File: src/rtl/uart_out_arbiter.sv
// Round-robin console arbiter feeding a character FIFO toward one UART sink.
// Optional line locking (hold a requester until newline) with UART_ARB_LINE_LOCK_EN.
module uart_out_arbiter #(
    parameter int NREQ         = 4,
    parameter int FIFO_DEPTH   = 8,
    parameter int LOCK_TIMEOUT = 64
) (
    input  logic                          clock,
    input  logic                          reset,
    input  logic [NREQ-1:0]               req_valid,
    input  logic [8*NREQ-1:0]             req_ch,
    output logic [NREQ-1:0]               req_ready,
    output logic                          out_valid,
    output logic [7:0]                    out_ch,
    output logic [2:0]                    out_src,
    input  logic                          out_ready,
    output logic [$clog2(FIFO_DEPTH):0]   fifo_count
);

    localparam int AW = $clog2(FIFO_DEPTH);
    localparam int IW = (NREQ > 1) ? $clog2(NREQ) : 1;
    localparam int CW = $clog2(LOCK_TIMEOUT + 1);

`ifdef UART_ARB_LINE_LOCK_EN
    localparam bit LOCK_EN = 1'b1;
`else
    localparam bit LOCK_EN = 1'b0;
`endif

    localparam logic [0:0] S_IDLE   = 1'b0;
    localparam logic [0:0] S_LOCKED = 1'b1;

    logic [7:0]    ch_mem  [FIFO_DEPTH];
    logic [2:0]    src_mem [FIFO_DEPTH];
    logic [AW-1:0] wr_ptr;
    logic [AW-1:0] rd_ptr;
    logic [AW:0]   count;
    logic          full;
    logic          empty;
    logic          push;
    logic          pop;

    logic [0:0]    state;
    logic [IW-1:0] last;
    logic [IW-1:0] lock_idx;
    logic [CW-1:0] idle_cnt;
    logic [IW-1:0] grant_idx;
    logic [IW-1:0] sel;
    logic          grant_any;
    logic [7:0]    grant_ch;

    assign full  = (count == (AW+1)'(FIFO_DEPTH));
    assign empty = (count == '0);

    always_comb begin
        grant_any = 1'b0;
        grant_idx = '0;
        sel       = '0;
        if (state == S_LOCKED) begin
            grant_any = 1'b1;
            grant_idx = lock_idx;
        end else begin
            for (int k = 1; k <= NREQ; k++) begin
                sel = IW'((int'(last) + k) % NREQ);
                if (!grant_any && req_valid[sel]) begin
                    grant_any = 1'b1;
                    grant_idx = sel;
                end
            end
        end
    end

    always_comb begin
        grant_ch = 8'h00;
        for (int i = 0; i < NREQ; i++) begin
            if (grant_idx == IW'(i))
                grant_ch = req_ch[8*i +: 8];
        end
    end

    // Ready is a pure grant/space decision so requesters can rely on it.
    always_comb begin
        req_ready = '0;
        for (int i = 0; i < NREQ; i++) begin
            req_ready[i] = reset && grant_any && !full
                           && (grant_idx == IW'(i));
        end
    end

    assign push = |(req_valid & req_ready);
    assign pop  = !empty && out_ready;

    always_ff @(posedge clock) begin
        if (push) begin
            ch_mem[wr_ptr]  <= grant_ch;
            src_mem[wr_ptr] <= 3'(grant_idx);
        end
    end

    always_ff @(posedge clock or negedge reset) begin
        if (!reset) begin
            wr_ptr <= '0;
            rd_ptr <= '0;
            count  <= '0;
        end else begin
            if (push)
                wr_ptr <= wr_ptr + 1'b1;
            if (pop)
                rd_ptr <= rd_ptr + 1'b1;
            case ({push, pop})
                2'b10:   count <= count + 1'b1;
                2'b01:   count <= count - 1'b1;
                default: count <= count;
            endcase
        end
    end

    assign out_valid  = !empty;
    assign out_ch     = empty ? 8'h00 : ch_mem[rd_ptr];
    assign out_src    = empty ? 3'd0 : src_mem[rd_ptr];
    assign fifo_count = count;

    always_ff @(posedge clock or negedge reset) begin
        if (!reset) begin
            last     <= IW'(NREQ - 1);
            state    <= S_IDLE;
            lock_idx <= '0;
            idle_cnt <= '0;
        end else begin
            if (push)
                last <= grant_idx;
            unique case (state)
                S_IDLE: begin
                    if (LOCK_EN && push && grant_ch != 8'h0A) begin
                        state    <= S_LOCKED;
                        lock_idx <= grant_idx;
                        idle_cnt <= '0;
                    end
                end
                S_LOCKED: begin
                    if (push && grant_ch == 8'h0A) begin
                        state    <= S_IDLE;
                        idle_cnt <= '0;
                    end else if (req_valid[lock_idx]) begin
                        idle_cnt <= '0;
                    end else if (idle_cnt == CW'(LOCK_TIMEOUT - 1)) begin
                        state    <= S_IDLE;
                        idle_cnt <= '0;
                    end else begin
                        idle_cnt <= idle_cnt + 1'b1;
                    end
                end
                default: state <= S_IDLE;
            endcase
        end
    end

endmodule

File: config.mk
export PLATFORM = asap7
export DESIGN_NAME = uart_out_arbiter
export DESIGN_NICKNAME = d
export VERILOG_FILES = /design/src/rtl/uart_out_arbiter.sv
export SDC_FILE = /design/constraint.sdc
export NUM_CORES = 1
export LEC_CHECK = 0
export ABC_AREA = 1
export BUFFER_PORTS_ARGS = -buffer_cell BUFx4_ASAP7_75t_R
export CAP_MARGIN = 20
export CORE_ASPECT_RATIO = 0.9
export CORE_MARGIN = 1.2
export CORE_UTILIZATION = 40
export CORNER = WC
export CTS_CLUSTER_DIAMETER = 30
export DETAILED_ROUTE_END_ITERATION = 6
export HOLD_SLACK_MARGIN = 12.0
export PLACE_DENSITY_LB_ADDON = 0.25
export RECOVER_POWER = 50
export SLEW_MARGIN = 5
export SYNTH_ARGS = -nofsm -noshare
export SYNTH_HDL_FRONTEND = slang
export SYNTH_SLANG_ARGS = --single-unit
File: constraint.sdc
# times in ps, capacitances in fF
create_clock -name clock -period 940 [get_ports clock]
set_clock_uncertainty 5 [all_clocks]
set_input_delay 235 -clock clock [delete_from_list [all_inputs] [get_ports clock]]
set_output_delay 235 -clock clock [all_outputs]
set_load 5 [all_outputs]
Yosys cells after proc, flatten, opt, wreduce, memory -nomap -nowiden:

Memories as Yosys holds them, arrays and structs flattened.
Index checks and enable logic that the tools add are counted.

* flip-flop bits (word level): 20
* RAM bits: 80
* bits of input ports: 39
* output and inout port bits: 20
* logic and storage cells: 87
* memories: 2

* $add $sub $neg: 9
* $lt $le $gt $ge: 4
* eq/ne operators: 8
* mux-type cells: 37
* bitwise logic cells: 1
* reductions and logical operators: 20

Memories
* ch_mem: depth 8, width 8, rd ports 1, clocked after Yosys merged registers in 0, write ports 1, RTL line 33 `logic [7:0] ch_mem [FIFO_DEPTH];`
* src_mem: depth 8, width 2, rd ports 1, clocked after Yosys merged registers in 0, write ports 1, RTL line 34 `logic [2:0] src_mem [FIFO_DEPTH];`

Operator list (count)
* 8-bit two-way mux: 5
* 7-bit two-way mux: 3
* 1-bit two-way mux: 18
* 2-bit by 3-bit less-than comparator with 1-bit output (second input constant): 4
* 1-bit logical AND: 11
* 2-bit two-way mux: 5
* 1-bit binary-select mux with 2-bit select: 4
* 8-bit by 4-bit == test with 1-bit output (second input constant): 1
* 4-bit case mux with 2 select lines: 1
* 7-bit by 1-bit adder with 7-bit output (second input constant): 1
* 7-bit by 6-bit == test with 1-bit output (second input constant): 1
* 3-bit by 1-bit adder with 3-bit output (second input constant): 2
* 2-bit == test (second input constant): 3
* 1-bit zero test: 5
* 2-bit by 1-bit adder with 2-bit output (second input constant): 2
* 2-bit adder (second input constant): 2
* 4-bit by 1-bit adder with 4-bit output (second input constant): 1
* 4-bit AND: 1
* 2-bit by 1-bit == test with 1-bit output (second input constant): 2
* 4-bit == test (second input constant): 1
* 4-bit zero test: 1
* 4-bit OR reduction: 1
* 4-bit by 1-bit subtractor with 4-bit output (second input constant): 1
* 3-bit two-way mux: 1
* other kinds (2): 2

Depth between registers and ports, before layout:

Gate-level depths: netlist of run 1.

* word-level depth: 26
* mapped depth: 19
* depth with buffers taken out: 18

Worst setup path before layout of run 1:

Ideal clock, no wire load.

* path type: in2out
* start: input port req_valid[0]
* end: output port req_ready[2]
* arrival: 626.7 ps
* data required time: 700.0 ps
* slack: 73.3 ps
* cell stages on the path: 11
* buffers on the path: 1
* path through: BUFx3 > INVx1 > NAND2x1 > NAND2x1 > NOR2x1 > NOR2x1 > NAND3x1 > NOR2x1 > OAI21x1 > NOR2x1 > AND2x2

* longest elaborated chain between the ends: 19
* elaborated cells on any way between the ends: 31

Ends and longest elaborated chain
* from (decl): RTL line 10 `input logic [NREQ-1:0] req_valid,`
* 1-bit binary-select mux with 2-bit select: RTL line 65 `if (!grant_any && req_valid[sel]) begin`
* 1-bit two-way mux (implied by the code): RTL line 65
* 1-bit two-way mux: RTL line 65
* 1-bit two-way mux: RTL line 59 `if (state == S_LOCKED) begin`
* 1-bit zero test: RTL line 65
* 1-bit logical AND: RTL line 65
* 1-bit two-way mux: RTL line 65
* 1-bit two-way mux: RTL line 59
* [... 2 more ...]
* 1-bit two-way mux: RTL line 65
* 1-bit two-way mux: RTL line 59
* 1-bit zero test: RTL line 65
* 1-bit logical AND: RTL line 65
* 1-bit two-way mux: RTL line 65
* 1-bit two-way mux: RTL line 59
* 1-bit logical AND (2 in series): RTL line 85 `req_ready[i] = reset && grant_any && !full`
* 1-bit logical AND (*): RTL line 86 `&& (grant_idx == IW'(i));`
* to (decl): RTL line 12 `output logic [NREQ-1:0] req_ready,`

Mark *: on every way between the ends. The rest lies on a longest branch, timed or not. The select of a mux whose other input is x is not followed.

Final worst setup path of run 1:

* start: register last[0]
* end: output port req_ready[3]

* longest elaborated chain between the ends: 20
* elaborated cells on any way between the ends: 35

Ends and longest elaborated chain
* from (decl): RTL line 44 `logic [IW-1:0] last;`
* from (signal assigned): RTL line 125 `last <= IW'(NREQ - 1);`
* from (signal assigned): RTL line 131 `last <= grant_idx;`
* 2-bit by 1-bit adder with 2-bit output: RTL line 64 `sel = IW'((int'(last) + k) % NREQ);`
* 1-bit binary-select mux with 2-bit select: RTL line 65
* 1-bit two-way mux (implied by the code): RTL line 65
* 1-bit two-way mux: RTL line 65
* 1-bit two-way mux: RTL line 59
* 1-bit zero test: RTL line 65
* 1-bit logical AND: RTL line 65
* 1-bit two-way mux: RTL line 65
* [... 3 more ...]
* 1-bit two-way mux: RTL line 65
* 1-bit two-way mux: RTL line 59
* 1-bit zero test: RTL line 65
* 1-bit logical AND: RTL line 65
* 1-bit two-way mux: RTL line 65
* 1-bit two-way mux: RTL line 59
* 1-bit logical AND (2 in series): RTL line 85
* 1-bit logical AND (*): RTL line 86

Marked as above.

==> results of run 1 <==
## synthesized netlist by cell type
cell and number:
AO21x1_ASAP7_75t_R 110, NOR2x1_ASAP7_75t_R 107, DFFHQNx1_ASAP7_75t_R 80, INVx1_ASAP7_75t_R 51, NAND2x1_ASAP7_75t_R 40, OA21x2_ASAP7_75t_R 34
OAI21x1_ASAP7_75t_R 24, NAND3x1_ASAP7_75t_R 23, BUFx2_ASAP7_75t_R 20, DFFASRHQNx1_ASAP7_75t_R 20, AOI21x1_ASAP7_75t_R 18, OR3x1_ASAP7_75t_R 16
AND2x2_ASAP7_75t_R 15, AND3x1_ASAP7_75t_R 10, XOR2x2_ASAP7_75t_R 10, AOI221x1_ASAP7_75t_R 8, NOR3x1_ASAP7_75t_R 8, NOR2x2_ASAP7_75t_R 6
OA211x2_ASAP7_75t_R 6, BUFx3_ASAP7_75t_R 5, NAND2x2_ASAP7_75t_R 5, BUFx4f_ASAP7_75t_R 3, BUFx6f_ASAP7_75t_R 3, INVx2_ASAP7_75t_R 3
XNOR2x2_ASAP7_75t_R 3, INVx3_ASAP7_75t_R 2, OR4x1_ASAP7_75t_R 2, AO32x1_ASAP7_75t_R 1, AOI22x1_ASAP7_75t_R 1, FAx1_ASAP7_75t_R 1
TIEHIx1_ASAP7_75t_R 1, TIELOx1_ASAP7_75t_R 1
## area by class of cell
cell class | count | share of cell area
multi-input combinational | 448 | 0.4918
sequential | 100 | 0.3323
timing repair buffer | 79 | 0.08056
tap | 98 | 0.03072
inverter | 56 | 0.02727
clock buffer | 13 | 0.02476
tie | 21 | 0.009875
clock inverter | 3 | 0.002665
## worst max-delay path: stages (launching register included)
cell                     delay (ps)
DFFASRHQNx1_ASAP7_75t_R         114
BUFx6f_ASAP7_75t_R               48
XOR2x2_ASAP7_75t_R               75
OAI21x1_ASAP7_75t_R              26
NAND2x1_ASAP7_75t_R              54
NOR2x1_ASAP7_75t_R               36
NAND3x1_ASAP7_75t_R              41
NAND2x2_ASAP7_75t_R              29
INVx3_ASAP7_75t_R                16
NOR2x1_ASAP7_75t_R               25
AND2x2_ASAP7_75t_R               36
BUFx4_ASAP7_75t_R                46
## final timing paths
check / from / endpoint / depth (start not counted)
max in group asynchronous: reset / last[1] / 1
min: ch_mem[4][3] / ch_mem[4][3] / 1
min in group asynchronous: reset / fifo_count[1] / 1
max: last[0] / req_ready[3] / 11
min reg2reg: ch_mem[4][3] / ch_mem[4][3] / 1
max reg2reg: last[0] / ch_mem[1][1] / 15
## layer usage
layer | up-vias | share of wire | track usage
M7 | - | 0 | 0
M6 | 0 | 0 | 0
M5 | 0 | 0.027 | 0.01819
M4 | 45 | 0.087 | 0.02466
M3 | 271 | 0.48 | 0.1510
M2 | 3092 | 0.41 | 0.1775
M1 | 2246 | - | -
## power breakdown
part	switching [µW]	total, µW	internal, µW	leakage (µW)
clock network	34.0	74.6	40.6	0.0494
registers	41.1	226	185	0.289
logic	246	436	190	0.606
total	321	737	415	0.945
## repair_timing
action,4_1_cts,5_1_grt
hold endpoints to repair,0,0
setup buffers,1,0
endpoints found under the setup margin,4,0
gates resized for setup,0,0
## through the flow
stage / total power [µW] / instance area, µm² / hold WS [ps] / std cells / util
6_report: 737.4 / 93.02 / 72.17 / 818 / 0.4667
5_1_grt: 767.8 / 93.02 / 72.25 / 818 / 0.4667
4_1_cts: 743.8 / 93.50 / 71.53 / 818 / 0.4691
3_5_place_dp: 670.1 / 90.80 / 70.68 / 801 / 0.4556
3_3_place_gp: 665.8 / 90.80 / 69.88 / 801 / 0.4556
2_1_floorplan: 590.8 / 83.16 / 67.68 / 656 / -
## state kept, by name (all words and copies together), names as in the netlist
signal / count
src_mem: 16
idle_cnt: 7
rd_ptr: 3
last: 2
fifo_count: 4
state: 1
wr_ptr: 3
ch_mem: 64
## kinds of logic (layout without fill, tap and decap cells)
kind of cell               after synthesis  count (layout)
other                                    2              21
DFF                                    100             100
xor gates and xnor gates                13              13
AOI/OAI and AO/OA                      202             202
buffers and inverters                   87             151
and+or+nand+nor                        232             232
adders and majority gates                1               1
==> insert_results.sql, run 1 <==
INSERT INTO impl_metrics (metric_group, metric, value, unit) VALUES
('run', 'max-cap-violations', '0', ''),
('status', 'status', 'finished clean', ''),
('timing', 'setup_ws', '46.97', 'ps'),
('die', 'start_util', '0.4131', ''),
('power_and_ir_drop', 'static-leakage-power', '0.9447', 'µW'),
('routing', 'drc_violation_count_after_routing', '0', ''),
('critical_path', 'crit_arrival', '653', 'ps'),
('die', 'boundaryPins', '59', ''),
('die', 'floorplan.core_area', '199.3', 'µm²'),
('routing', 'drt-initial-drc-count', '129', ''),
('timing', 'tightestPinTransition', '297.1', 'ps'),
('cts', 'cts_max_level', '3', ''),
('final_layout', 'n_antenna_cell', '0', ''),
('placed_design', 'dp_worst_setup_slack', '34.76', 'ps'),
('synth', 'ys_warn_count', '1', ''),
('timing', 'finalSetupTns', '0', 'ps'),
('synth', 'syn-instance-count', '637', ''),
('timing', 'final.period_utilization', '0.9500', ''),
('timing', 'number_of_slew_limit_violations_in_the_final_report', '0', ''),
('die', 'dieArea', '280.5', 'µm²'),
('critical_path', 'critPathLaunchType', 'register', ''),
('grt', 'grt_usage', '0.07640', ''),
('timing', 'final_hold_viols', '0', ''),
('synth', 'yosysUniqueCellTypes', '32', ''),
('synth', 'largest_family_of_logic_cells_by_synthesized_area', 'simple AND/OR/NAND/NOR gates', ''),
('routing', 'vias_post_dr', '5654', ''),
('placed_design', 'port_buffers', '57', ''),
('synth', 'mappedNetlistArea', '82.33', 'µm²'),
('worst_hold_path', 'hold_path_class', 'reg -> reg', ''),
('die', 'rows', '49', ''),
('synth', 'synthesis.area_per_instance', '0.1293', 'µm²'),
('synth', 'synth_top_cell_area_share', '0.2833', ''),
('timing', 'period_minus_slack', '893.0', 'ps'),
('power_and_ir_drop', 'worst_ir_drop_vdd', '0.002129', 'V'),
('cts', 'cts.sink_count', '100', ''),
('grt', 'grt_max_degree', '22', ''),
('critical_path', 'setup.worst_path.end_class', 'output pin', ''),
('synth', 'seq_area_frac_synth', '0.3754', ''),
('routing', 'routed_via_density', '6.912', ''),
('timing', 'rsz0062_at_grt', 'false', ''),
('synth', 'synth_xor_area_frac', '0.02532', ''),
('cts', 'clock_root_buffer', 'BUFx4_ASAP7_75t_R', ''),
('critical_path', 'worst_ep_required_time', '700', 'ps'),
('final_layout', 'post_route_cells_drive_above_1_share', '0.2389', ''),
('placed_design', 'total_half_perimeter_wirelength_after_legalization_and_detailed_placement', '1313', 'µm'),
('cts', 'postCtsHoldBufs', '0', ''),
('grt', 'grt_pass1_vias', '5329', ''),
('synth', 'post_synth_main_area_contributors', 'DFFHQNx1_ASAP7_75t_R 28%, AO21x1_ASAP7_75t_R 12%, NOR2x1_ASAP7_75t_R 11%, DFFASRHQNx1_ASAP7_75t_R 9.2%, NAND3x1_ASAP7_75t_R 4.5%', ''),
('final_layout', 'fillCellCount', '1036', ''),
('routing', 'length_of_the_first_detailed_routing_pass_in_iterations', '4', ''),
('cts', 'cts_buffer_depth', '2', ''),
('timing', 'finalSetupViolCount', '0', ''),
('cts', 'clk_latency', '101', 'ps'),
('placed_design', 'gp_congestion', '0.5890', ''),
('routing', 'm4RoutedLength', '152', 'µm'),
('final_layout', 'footprint_of_the_multi_input_gates', '45.75', 'µm²'),
('routing', 'avg_wl_per_cell', '2.137', 'µm'),
('grt', 'grt_residual_overflow', '0', ''),
('critical_path', 'reg2reg_slack', '90', 'ps'),
('cts', 'number_of_buffers_added_by_the_clock_tree_synthesis_step', '9', ''),
('critical_path', 'category_of_the_most_critical_setup_path', 'reg -> out', ''),
('synth', 'synthesized_flop_and_latch_total', '100', ''),
('final_layout', 'final_cell_mix', '111 x NOR2x1_ASAP7_75t_R, 110 x AO21x1_ASAP7_75t_R, 80 x DFFHQNx1_ASAP7_75t_R', ''),
('die', 'chip_height', '16.01', 'µm'),
('critical_path', 'crit_path_max_fanout', '13', ''),
('cts', 'clk_pin_slew_worst_setup_hold_paths', '50', 'ps'),
('routing', 'antenna_violating_nets_post_route', '0', ''),
('synth', 'synth.largest_area_cell', 'DFFHQNx1_ASAP7_75t_R', ''),
('timing', 'slew_headroom', '0.07171', ''),
('power_and_ir_drop', 'pwr_density_cell', '7927', 'nW/µm²'),
('routing', 'wl_m3', '833', 'µm');
Power figures use the tool's default switching activity.
==> inputs of run 2 (changes only) <==
CAP_MARGIN = not set   (was 20)
clock period = 780 ps   (was 940 ps; I/O delays follow)
==> run 2 against run 1 <==
  * Sequential cell count stayed put
  * Highest routed layer unchanged
  * Cell count up 11%
  * First-iteration DRC count is 16% lower
  * Sequential share of layout area is 2.7 points lower
  * The flow now finishes with violations (setup timing)
  * Global-route usage grew 0.28 points
  * Sequential power rose by 18%
  * Critical path depth grew 1
  * Utilization up 4.2 points
  * Hold slack got worse by 2.5 ps
  * Critical endpoint is now req_ready[1]
==> insert_results.sql, run 2 (same netlist as run 1, synthesis figures left out) <==
INSERT INTO impl_metrics (metric_group, metric, value, unit) VALUES
('status', 'status', 'complete, but fails checks', ''),
('status', 'failed_checks', 'setup timing', ''),
('grt', 'grt_usage', '0.07924', ''),
('cts', 'clk_pin_slew_worst_setup_hold_paths', '46', 'ps'),
('final_layout', 'regMostFlops', 'ch_mem', ''),
('grt', 'grt.m2_usage', '0.1905', ''),
('final_layout', 'fillCellCount', '1048', ''),
('routing', 'vias_post_dr', '6069', ''),
('grt', 'grt_max_degree', '27', ''),
('routing', 'wl_m3', '876', 'µm'),
('timing', 'tightestPinTransition', '151.0', 'ps'),
('cts', 'cts_buffer_depth', '2', ''),
('final_layout', 'design.final.nets', '842', ''),
('routing', 'drt-initial-drc-count', '109', ''),
('final_layout', 'post_route_cells_drive_above_1_share', '0.3371', ''),
('placed_design', 'cell_count_post_placement', '860', ''),
('final_layout', 'flow.area_growth_from_synthesis', '23.06', '%'),
('timing', 'setup_ws', '-23.66', 'ps'),
('timing', 'final_hold_viols', '0', ''),
('routing', 'routed_via_density', '6.706', ''),
('grt', 'grt_pass1_wl', '2873', 'µm'),
('power_and_ir_drop', 'pwr_density_cell', '9357', 'nW/µm²'),
('critical_path', 'reg2reg_slack', '-7', 'ps'),
('cts', 'clk_latency', '100', 'ps'),
('timing', 'rsz0062_at_grt', 'true', ''),
('grt', 'gr-usage-m3', '0.1555', ''),
('die', 'die_w', '17.52', 'µm'),
('final_layout', 'n_antenna_cell', '0', ''),
('cts', 'tritoncts', 'done', ''),
('routing', 'routed_wl', '1847', 'µm'),
('cts', 'cts.sink_count', '100', ''),
('critical_path', 'worstReg2RegStart', 'last[0]', ''),
('cts', 'number_of_buffers_added_by_the_clock_tree_synthesis_step', '9', ''),
('grt', 'grt-busiest-layer', 'M2', ''),
('power_and_ir_drop', 'worst_ir_drop_vdd', '0.003142', 'V'),
('critical_path', 'setup.worst_path.end_class', 'output pin', ''),
('cts', 'clock_root_buffer', 'BUFx4_ASAP7_75t_R', ''),
('routing', 'length_of_the_first_detailed_routing_pass_in_iterations', '4', ''),
('timing', 'slew_headroom', '0.5281', ''),
('final_layout', 'largest_register_ff_count', '64', ''),
('timing', 'number_of_slew_limit_violations_in_the_final_report', '0', ''),
('worst_hold_path', 'hold_path_class', 'reg -> reg', ''),
('routing', 'antenna_violating_nets_post_route', '0', ''),
('run', 'max-cap-violations', '0', ''),
('critical_path', 'worst_ep_required_time', '580', 'ps'),
('final_layout', 'biggestRegsByFlops', 'ch_mem x64, src_mem x16, idle_cnt x7', ''),
('critical_path', 'category_of_the_most_critical_setup_path', 'reg -> out', ''),
('placed_design', 'gp_congestion', '0.5756', ''),
('final_layout', 'final_core_utilization', '0.5083', ''),
('cts', 'cts_max_level', '3', ''),
('timing', 'finalSetupViolCount', '27', ''),
('final_layout', 'layout.cells.non_filler', '905', ''),
('placed_design', 'port_buffers', '57', ''),
('die', 'rows', '49', ''),
('die', 'boundaryPins', '59', ''),
('critical_path', 'r2r_depth', '20', ''),
('final_layout', 'final_cell_mix', '110 x AO21x1_ASAP7_75t_R, 107 x NOR2x1_ASAP7_75t_R, 80 x DFFHQNx1_ASAP7_75t_R', ''),
('timing', 'final.period_utilization', '1.030', ''),
('timing', 'fin_worst_hold_slack', '69.70', 'ps'),
('grt', 'grt_pass1_vias', '5715', ''),
('placed_design', 'total_half_perimeter_wirelength_after_legalization_and_detailed_placement', '1349', 'µm'),
('power_and_ir_drop', 'static-leakage-power', '1.129', 'µW'),
('critical_path', 'crit_path_end', 'req_ready[1]', ''),
('critical_path', 'crit_path_max_fanout', '6', ''),
('die', 'floorplan.core_area', '199.3', 'µm²'),
('final_layout', 'final_common_cell', 'AO21x1_ASAP7_75t_R', ''),
('die', 'dieArea', '280.5', 'µm²'),
('routing', 'avg_wl_per_cell', '2.041', 'µm'),
('critical_path', 'critPathLaunch', 'last[0]', ''),
('routing', 'm4RoutedLength', '153', 'µm'),
('grt', 'grt_residual_overflow', '0', ''),
('timing', 'max_freq', '1.244', 'GHz'),
('routing', 'wl_m2', '768', 'µm'),
('critical_path', 'rr_endpoint', 'ch_mem[0][5]', ''),
('die', 'start_util', '0.4131', ''),
('placed_design', 'dp_worst_setup_slack', '-24.71', 'ps'),
('cts', 'postCtsHoldBufs', '0', ''),
('critical_path', 'critPathLaunchType', 'register', ''),
('grt', 'global_route.usage.m4', '0.01906', ''),
('routing', 'drc_violation_count_after_routing', '0', ''),
('die', 'chip_height', '16.01', 'µm'),
('timing', 'period_minus_slack', '803.7', 'ps'),
('critical_path', 'crit_arrival', '604', 'ps');
run 2: cell count changes in the layout (fill, tap and decap cells not counted), sizes merged:
| cell | previous run | this run |
|---|---|---|
| BUF | 92 | 176 |
| CKINVDC | 0 | 1 |
| INV | 59 | 61 |
run 2: worst max-delay path, cell delays in order, from the launching register on:
cell and delay [ps]:
DFFASRHQNx1_ASAP7_75t_R 114, BUFx2_ASAP7_75t_R 57, NOR2x1_ASAP7_75t_R 30, OAI21x1_ASAP7_75t_R 24, NAND2x2_ASAP7_75t_R 40, INVx3_ASAP7_75t_R 21, BUFx2_ASAP7_75t_R 36, AOI21x1_ASAP7_75t_R 24
AOI21x1_ASAP7_75t_R 27, NAND2x2_ASAP7_75t_R 37, NOR2x1_ASAP7_75t_R 26, AND2x2_ASAP7_75t_R 36, BUFx6f_ASAP7_75t_R 29
run 2: final cells by class:
class,count,area [µm²],area share
flip-flops and latches,100,30.91,0.3051
tie cells,21,0.9185,0.009066
well taps,98,2.858,0.02821
clock buffers,10,1.035,0.01022
inverters,56,2.610,0.02576
repair buffers,166,15.66,0.1546
clock inverters,6,0.7873,0.007771
multi-input cells,448,46.54,0.4593
run 2: routing by layer:
metal | share of wire | vias up
M1 | - | 2418
M2 | 0.42 | 3290
M3 | 0.47 | 312
M4 | 0.083 | 49
M5 | 0.026 | 0
M6 | 0 | 0
M7 | 0 | -
run 2: stage by stage:
stage,TNS [ps],power (µW),area (µm²)
2_1_floorplan,0,714.4,83.34
3_3_place_gp,-100.9,848.8,96.26
3_5_place_dp,-174.4,854.2,96.26
4_1_cts,-113.7,941.1,100.1
5_1_grt,-1985,986.9,101.3
6_report,-141.6,948.0,101.3
run 2: worst min path at each step:
stage | from | endpoint | slack [ps] | cells after the start
floorplan | ch_mem[0][3] | ch_mem[0][3] | 68 | 1
global placement | ch_mem[0][3] | ch_mem[0][3] | 69 | 1
detailed placement | ch_mem[1][3] | ch_mem[1][3] | 71 | 1
CTS | ch_mem[1][3] | ch_mem[1][3] | 71 | 1
global route | ch_mem[5][3] | ch_mem[5][3] | 73 | 1
finish | ch_mem[1][3] | ch_mem[1][3] | 70 | 1
run 2: timing repair:
action / CTS / global route
pin swaps: 12 / 8
resized for setup: 23 / 15
endpoints found under the setup margin: 6 / 42
cloned: 1 / 2
setup buffers: 18 / 12
run 2: power breakdown:
part / internal (µW) / switching, µW
registers: 223 / 42.5
logic: 290 / 326
clock network: 22.0 / 43.0
==> inputs of run 3 (changes only) <==
CELL_PAD_IN_SITES_DETAIL_PLACEMENT = 0   (was not set)
CELL_PAD_IN_SITES_GLOBAL_PLACEMENT = 1   (was not set)
==> run 3 against run 2 <==
  * The flow still finishes with violations (setup timing)
  * Sequential cell count is the same
  * Via count shrank 0.72%
  * Maximum frequency grew 1.2%
  * Utilization grew 0.13 points
  * Clock power shrank 2%
  * Cell count shrank 0.55%
  * Combinational power grew 2%
  * Register-to-register slack gained 36 ps
  * Power grew 0.69%
  * Design area grew 0.26%
  * Critical path depth is the same
  * First-iteration DRC count grew 4.6%
==> insert_results.sql, run 3 (same netlist as run 1, synthesis figures left out) <==
INSERT INTO impl_metrics (metric_group, metric, value, unit) VALUES
('critical_path', 'critPathLaunchType', 'register', ''),
('routing', 'drt-initial-drc-count', '114', ''),
('grt', 'grt_max_degree', '22', ''),
('power_and_ir_drop', 'pwr_density_cell', '9398', 'nW/µm²'),
('final_layout', 'final_common_cell', 'AO21x1_ASAP7_75t_R', ''),
('placed_design', 'gp_congestion', '0.5806', ''),
('placed_design', 'total_half_perimeter_wirelength_after_legalization_and_detailed_placement', '1351', 'µm'),
('timing', 'slew_headroom', '0.5412', ''),
('die', 'dieArea', '280.5', 'µm²'),
('grt', 'grt_residual_overflow', '0', ''),
('final_layout', 'final_core_utilization', '0.5096', ''),
('final_layout', 'design.final.nets', '837', ''),
('routing', 'antenna_violating_nets_post_route', '0', ''),
('final_layout', 'biggestRegsByFlops', 'ch_mem x64, src_mem x16, idle_cnt x7', ''),
('timing', 'max_freq', '1.259', 'GHz'),
('final_layout', 'fillCellCount', '1009', ''),
('timing', 'rsz0062_at_grt', 'true', ''),
('critical_path', 'cpPeakStageDelay', '107', 'ps'),
('placed_design', 'placement.cell_area', '96.08', 'µm²'),
('critical_path', 'category_of_the_most_critical_setup_path', 'reg -> out', ''),
('critical_path', 'critical_path.slowest_cell', 'DFFASRHQNx1_ASAP7_75t_R', ''),
('cts', 'cts_max_level', '3', ''),
('run', 'max-cap-violations', '0', ''),
('power_and_ir_drop', 'static-leakage-power', '1.125', 'µW'),
('power_and_ir_drop', 'power.switching_fraction', '0.4342', ''),
('routing', 'routed_via_density', '6.694', ''),
('worst_hold_path', 'hold_path_class', 'reg -> reg', ''),
('status', 'status', 'complete, but fails checks', ''),
('final_layout', 'post_route_cells_drive_above_1_share', '0.3441', ''),
('routing', 'length_of_the_first_detailed_routing_pass_in_iterations', '3', ''),
('routing', 'drc_violation_count_after_routing', '0', ''),
('cts', 'cts_buffer_depth', '2', ''),
('timing', 'number_of_slew_limit_violations_in_the_final_report', '0', ''),
('timing', 'final_hold_viols', '0', ''),
('final_layout', 'flow.area_growth_from_synthesis', '23.38', '%'),
('cts', 'clock_root_buffer', 'BUFx4_ASAP7_75t_R', ''),
('status', 'failed_checks', 'setup timing', ''),
('timing', 'finalSetupViolCount', '4', ''),
('final_layout', 'largest_register_ff_count', '64', ''),
('final_layout', 'n_antenna_cell', '0', ''),
('cts', 'number_of_buffers_added_by_the_clock_tree_synthesis_step', '9', ''),
('cts', 'tritoncts', 'done', ''),
('die', 'die_w', '17.52', 'µm'),
('die', 'start_util', '0.4131', ''),
('placed_design', 'port_buffers', '57', ''),
('routing', 'avg_wl_per_cell', '1.998', 'µm'),
('cts', 'cts.sink_count', '100', ''),
('power_and_ir_drop', 'power_frac_seq', '0.277', ''),
('timing', 'tightestPinTransition', '146.8', 'ps'),
('routing', 'vias_post_dr', '6025', ''),
('power_and_ir_drop', 'internal_power', '538.9', 'µW'),
('critical_path', 'crit_path_max_fanout', '8', ''),
('timing', 'period_minus_slack', '794.4', 'ps'),
('critical_path', 'worst_ep_required_time', '580', 'ps'),
('routing', 'routed_wl', '1798', 'µm'),
('power_and_ir_drop', 'comb_power_share', '0.656', ''),
('die', 'floorplan.core_area', '199.3', 'µm²'),
('power_and_ir_drop', 'share_clk_of_total_power', '0.067', ''),
('grt', 'grt_pass1_vias', '5537', ''),
('die', 'boundaryPins', '59', ''),
('critical_path', 'crit_chain', 'BUFx6f > XOR2x2 > OAI21x1 > NAND2x2 > BUFx3 > OAI21x1 > AOI21x1 > NAND2x2 > INVx3 > NOR2x2 > AND2x4 > BUFx6f', ''),
('grt', 'grt_usage', '0.07812', ''),
('final_layout', 'final_area', '101.6', 'µm²'),
('power_and_ir_drop', 'worst_ir_drop_vdd', '0.003139', 'V'),
('cts', 'clk_latency', '97', 'ps'),
('power_and_ir_drop', 'switch_pwr', '414.5', 'µW'),
('grt', 'grt_pass1_wl', '2838', 'µm'),
('cts', 'clk_pin_slew_worst_setup_hold_paths', '42', 'ps'),
('critical_path', 'crit_arrival', '594', 'ps'),
('final_layout', 'final_cell_mix', '110 x AO21x1_ASAP7_75t_R, 100 x NOR2x1_ASAP7_75t_R, 80 x DFFHQNx1_ASAP7_75t_R', ''),
('final_layout', 'regMostFlops', 'ch_mem', ''),
('timing', 'setup_ws', '-14.41', 'ps'),
('die', 'rows', '49', ''),
('timing', 'final.period_utilization', '1.018', ''),
('critical_path', 'setup.worst_path.end_class', 'output pin', ''),
('die', 'chip_height', '16.01', 'µm');
-- run 3: worst max-delay path: cells and delay by family, from the launching register on --
kind,cells,cell delay (ps)
buffers and inverters,4,127
flip-flops,1,107
XOR/XNOR,1,65
AO/OA/AOI/OAI,3,78
AND/OR/NAND/NOR,4,117
-- run 3: per-stage QoR --
stage               total power, µW  setup slack [ps]  hold slack, ps  TNS [ps]  cells
floorplan                     714.4             3.285           67.68         0    656
global placement              846.4            -25.07           69.45    -211.8    855
detailed placement            850.2            -35.13           70.52    -552.4    855
CTS                           935.7            -31.06           70.24    -84.51    887
global route                  994.3            -39.33           72.15    -135.9    900
finish                        954.6            -14.41           69.76    -38.28    900
-- run 3: layout make-up --
class | count | area, µm² | area share
clock buffers | 12 | 1.225 | 0.01206
repair buffers | 161 | 15.38 | 0.1514
inverters | 56 | 2.624 | 0.02584
tie cells | 21 | 0.9185 | 0.009043
well taps | 98 | 2.858 | 0.02813
flip-flops and latches | 100 | 30.91 | 0.3043
multi-input cells | 448 | 47.08 | 0.4635
clock inverters | 4 | 0.5832 | 0.005741
-- run 3: worst paths after layout --
kind,startpoint,endpoint,slack (ps),depth (start not counted)
worst min register to register,ch_mem[4][3],ch_mem[4][3],70,1
max in group asynchronous,reset,last[1],581,1
worst min-delay path,ch_mem[4][3],ch_mem[4][3],70,1
min in group asynchronous,reset,fifo_count[1],105,1
worst max register to register,last[0],idle_cnt[4],29,19
worst max-delay path,last[0],req_ready[3],-14,12
-- run 3: power groups by stage --
| stage | clock [µW] | combinational, µW | sequential, µW |
|---|---|---|---|
| final | 63.6 | 627 | 264 |
| after global routing | 68.5 | 658 | 268 |
| after CTS | 65.0 | 605 | 266 |
| after detailed placement | 0 | 577 | 273 |
| after global placement | 0 | 574 | 272 |
| after floorplan | 0 | 449 | 265 |
-- run 3: layer usage --
metal / GRT usage / up-vias / wire, µm
M7: 0 / - / 0
M6: 0 / 0 / 0
M5: 0.01677 / 0 / 34
M4: 0.02228 / 35 / 142
M3: 0.1444 / 259 / 825
M2: 0.1981 / 3324 / 796
M1: - / 2407 / -
-- run 3: timing repair --
| item | in CTS | in global routing |
|---|---|---|
| setup endpoints to repair | 14 | 84 |
| gates resized for setup | 21 | 13 |
| pin swaps | 14 | 19 |
| setup buffers | 16 | 14 |
| gates cloned | 1 | 0 |
| hold buffers | 0 | 0 |
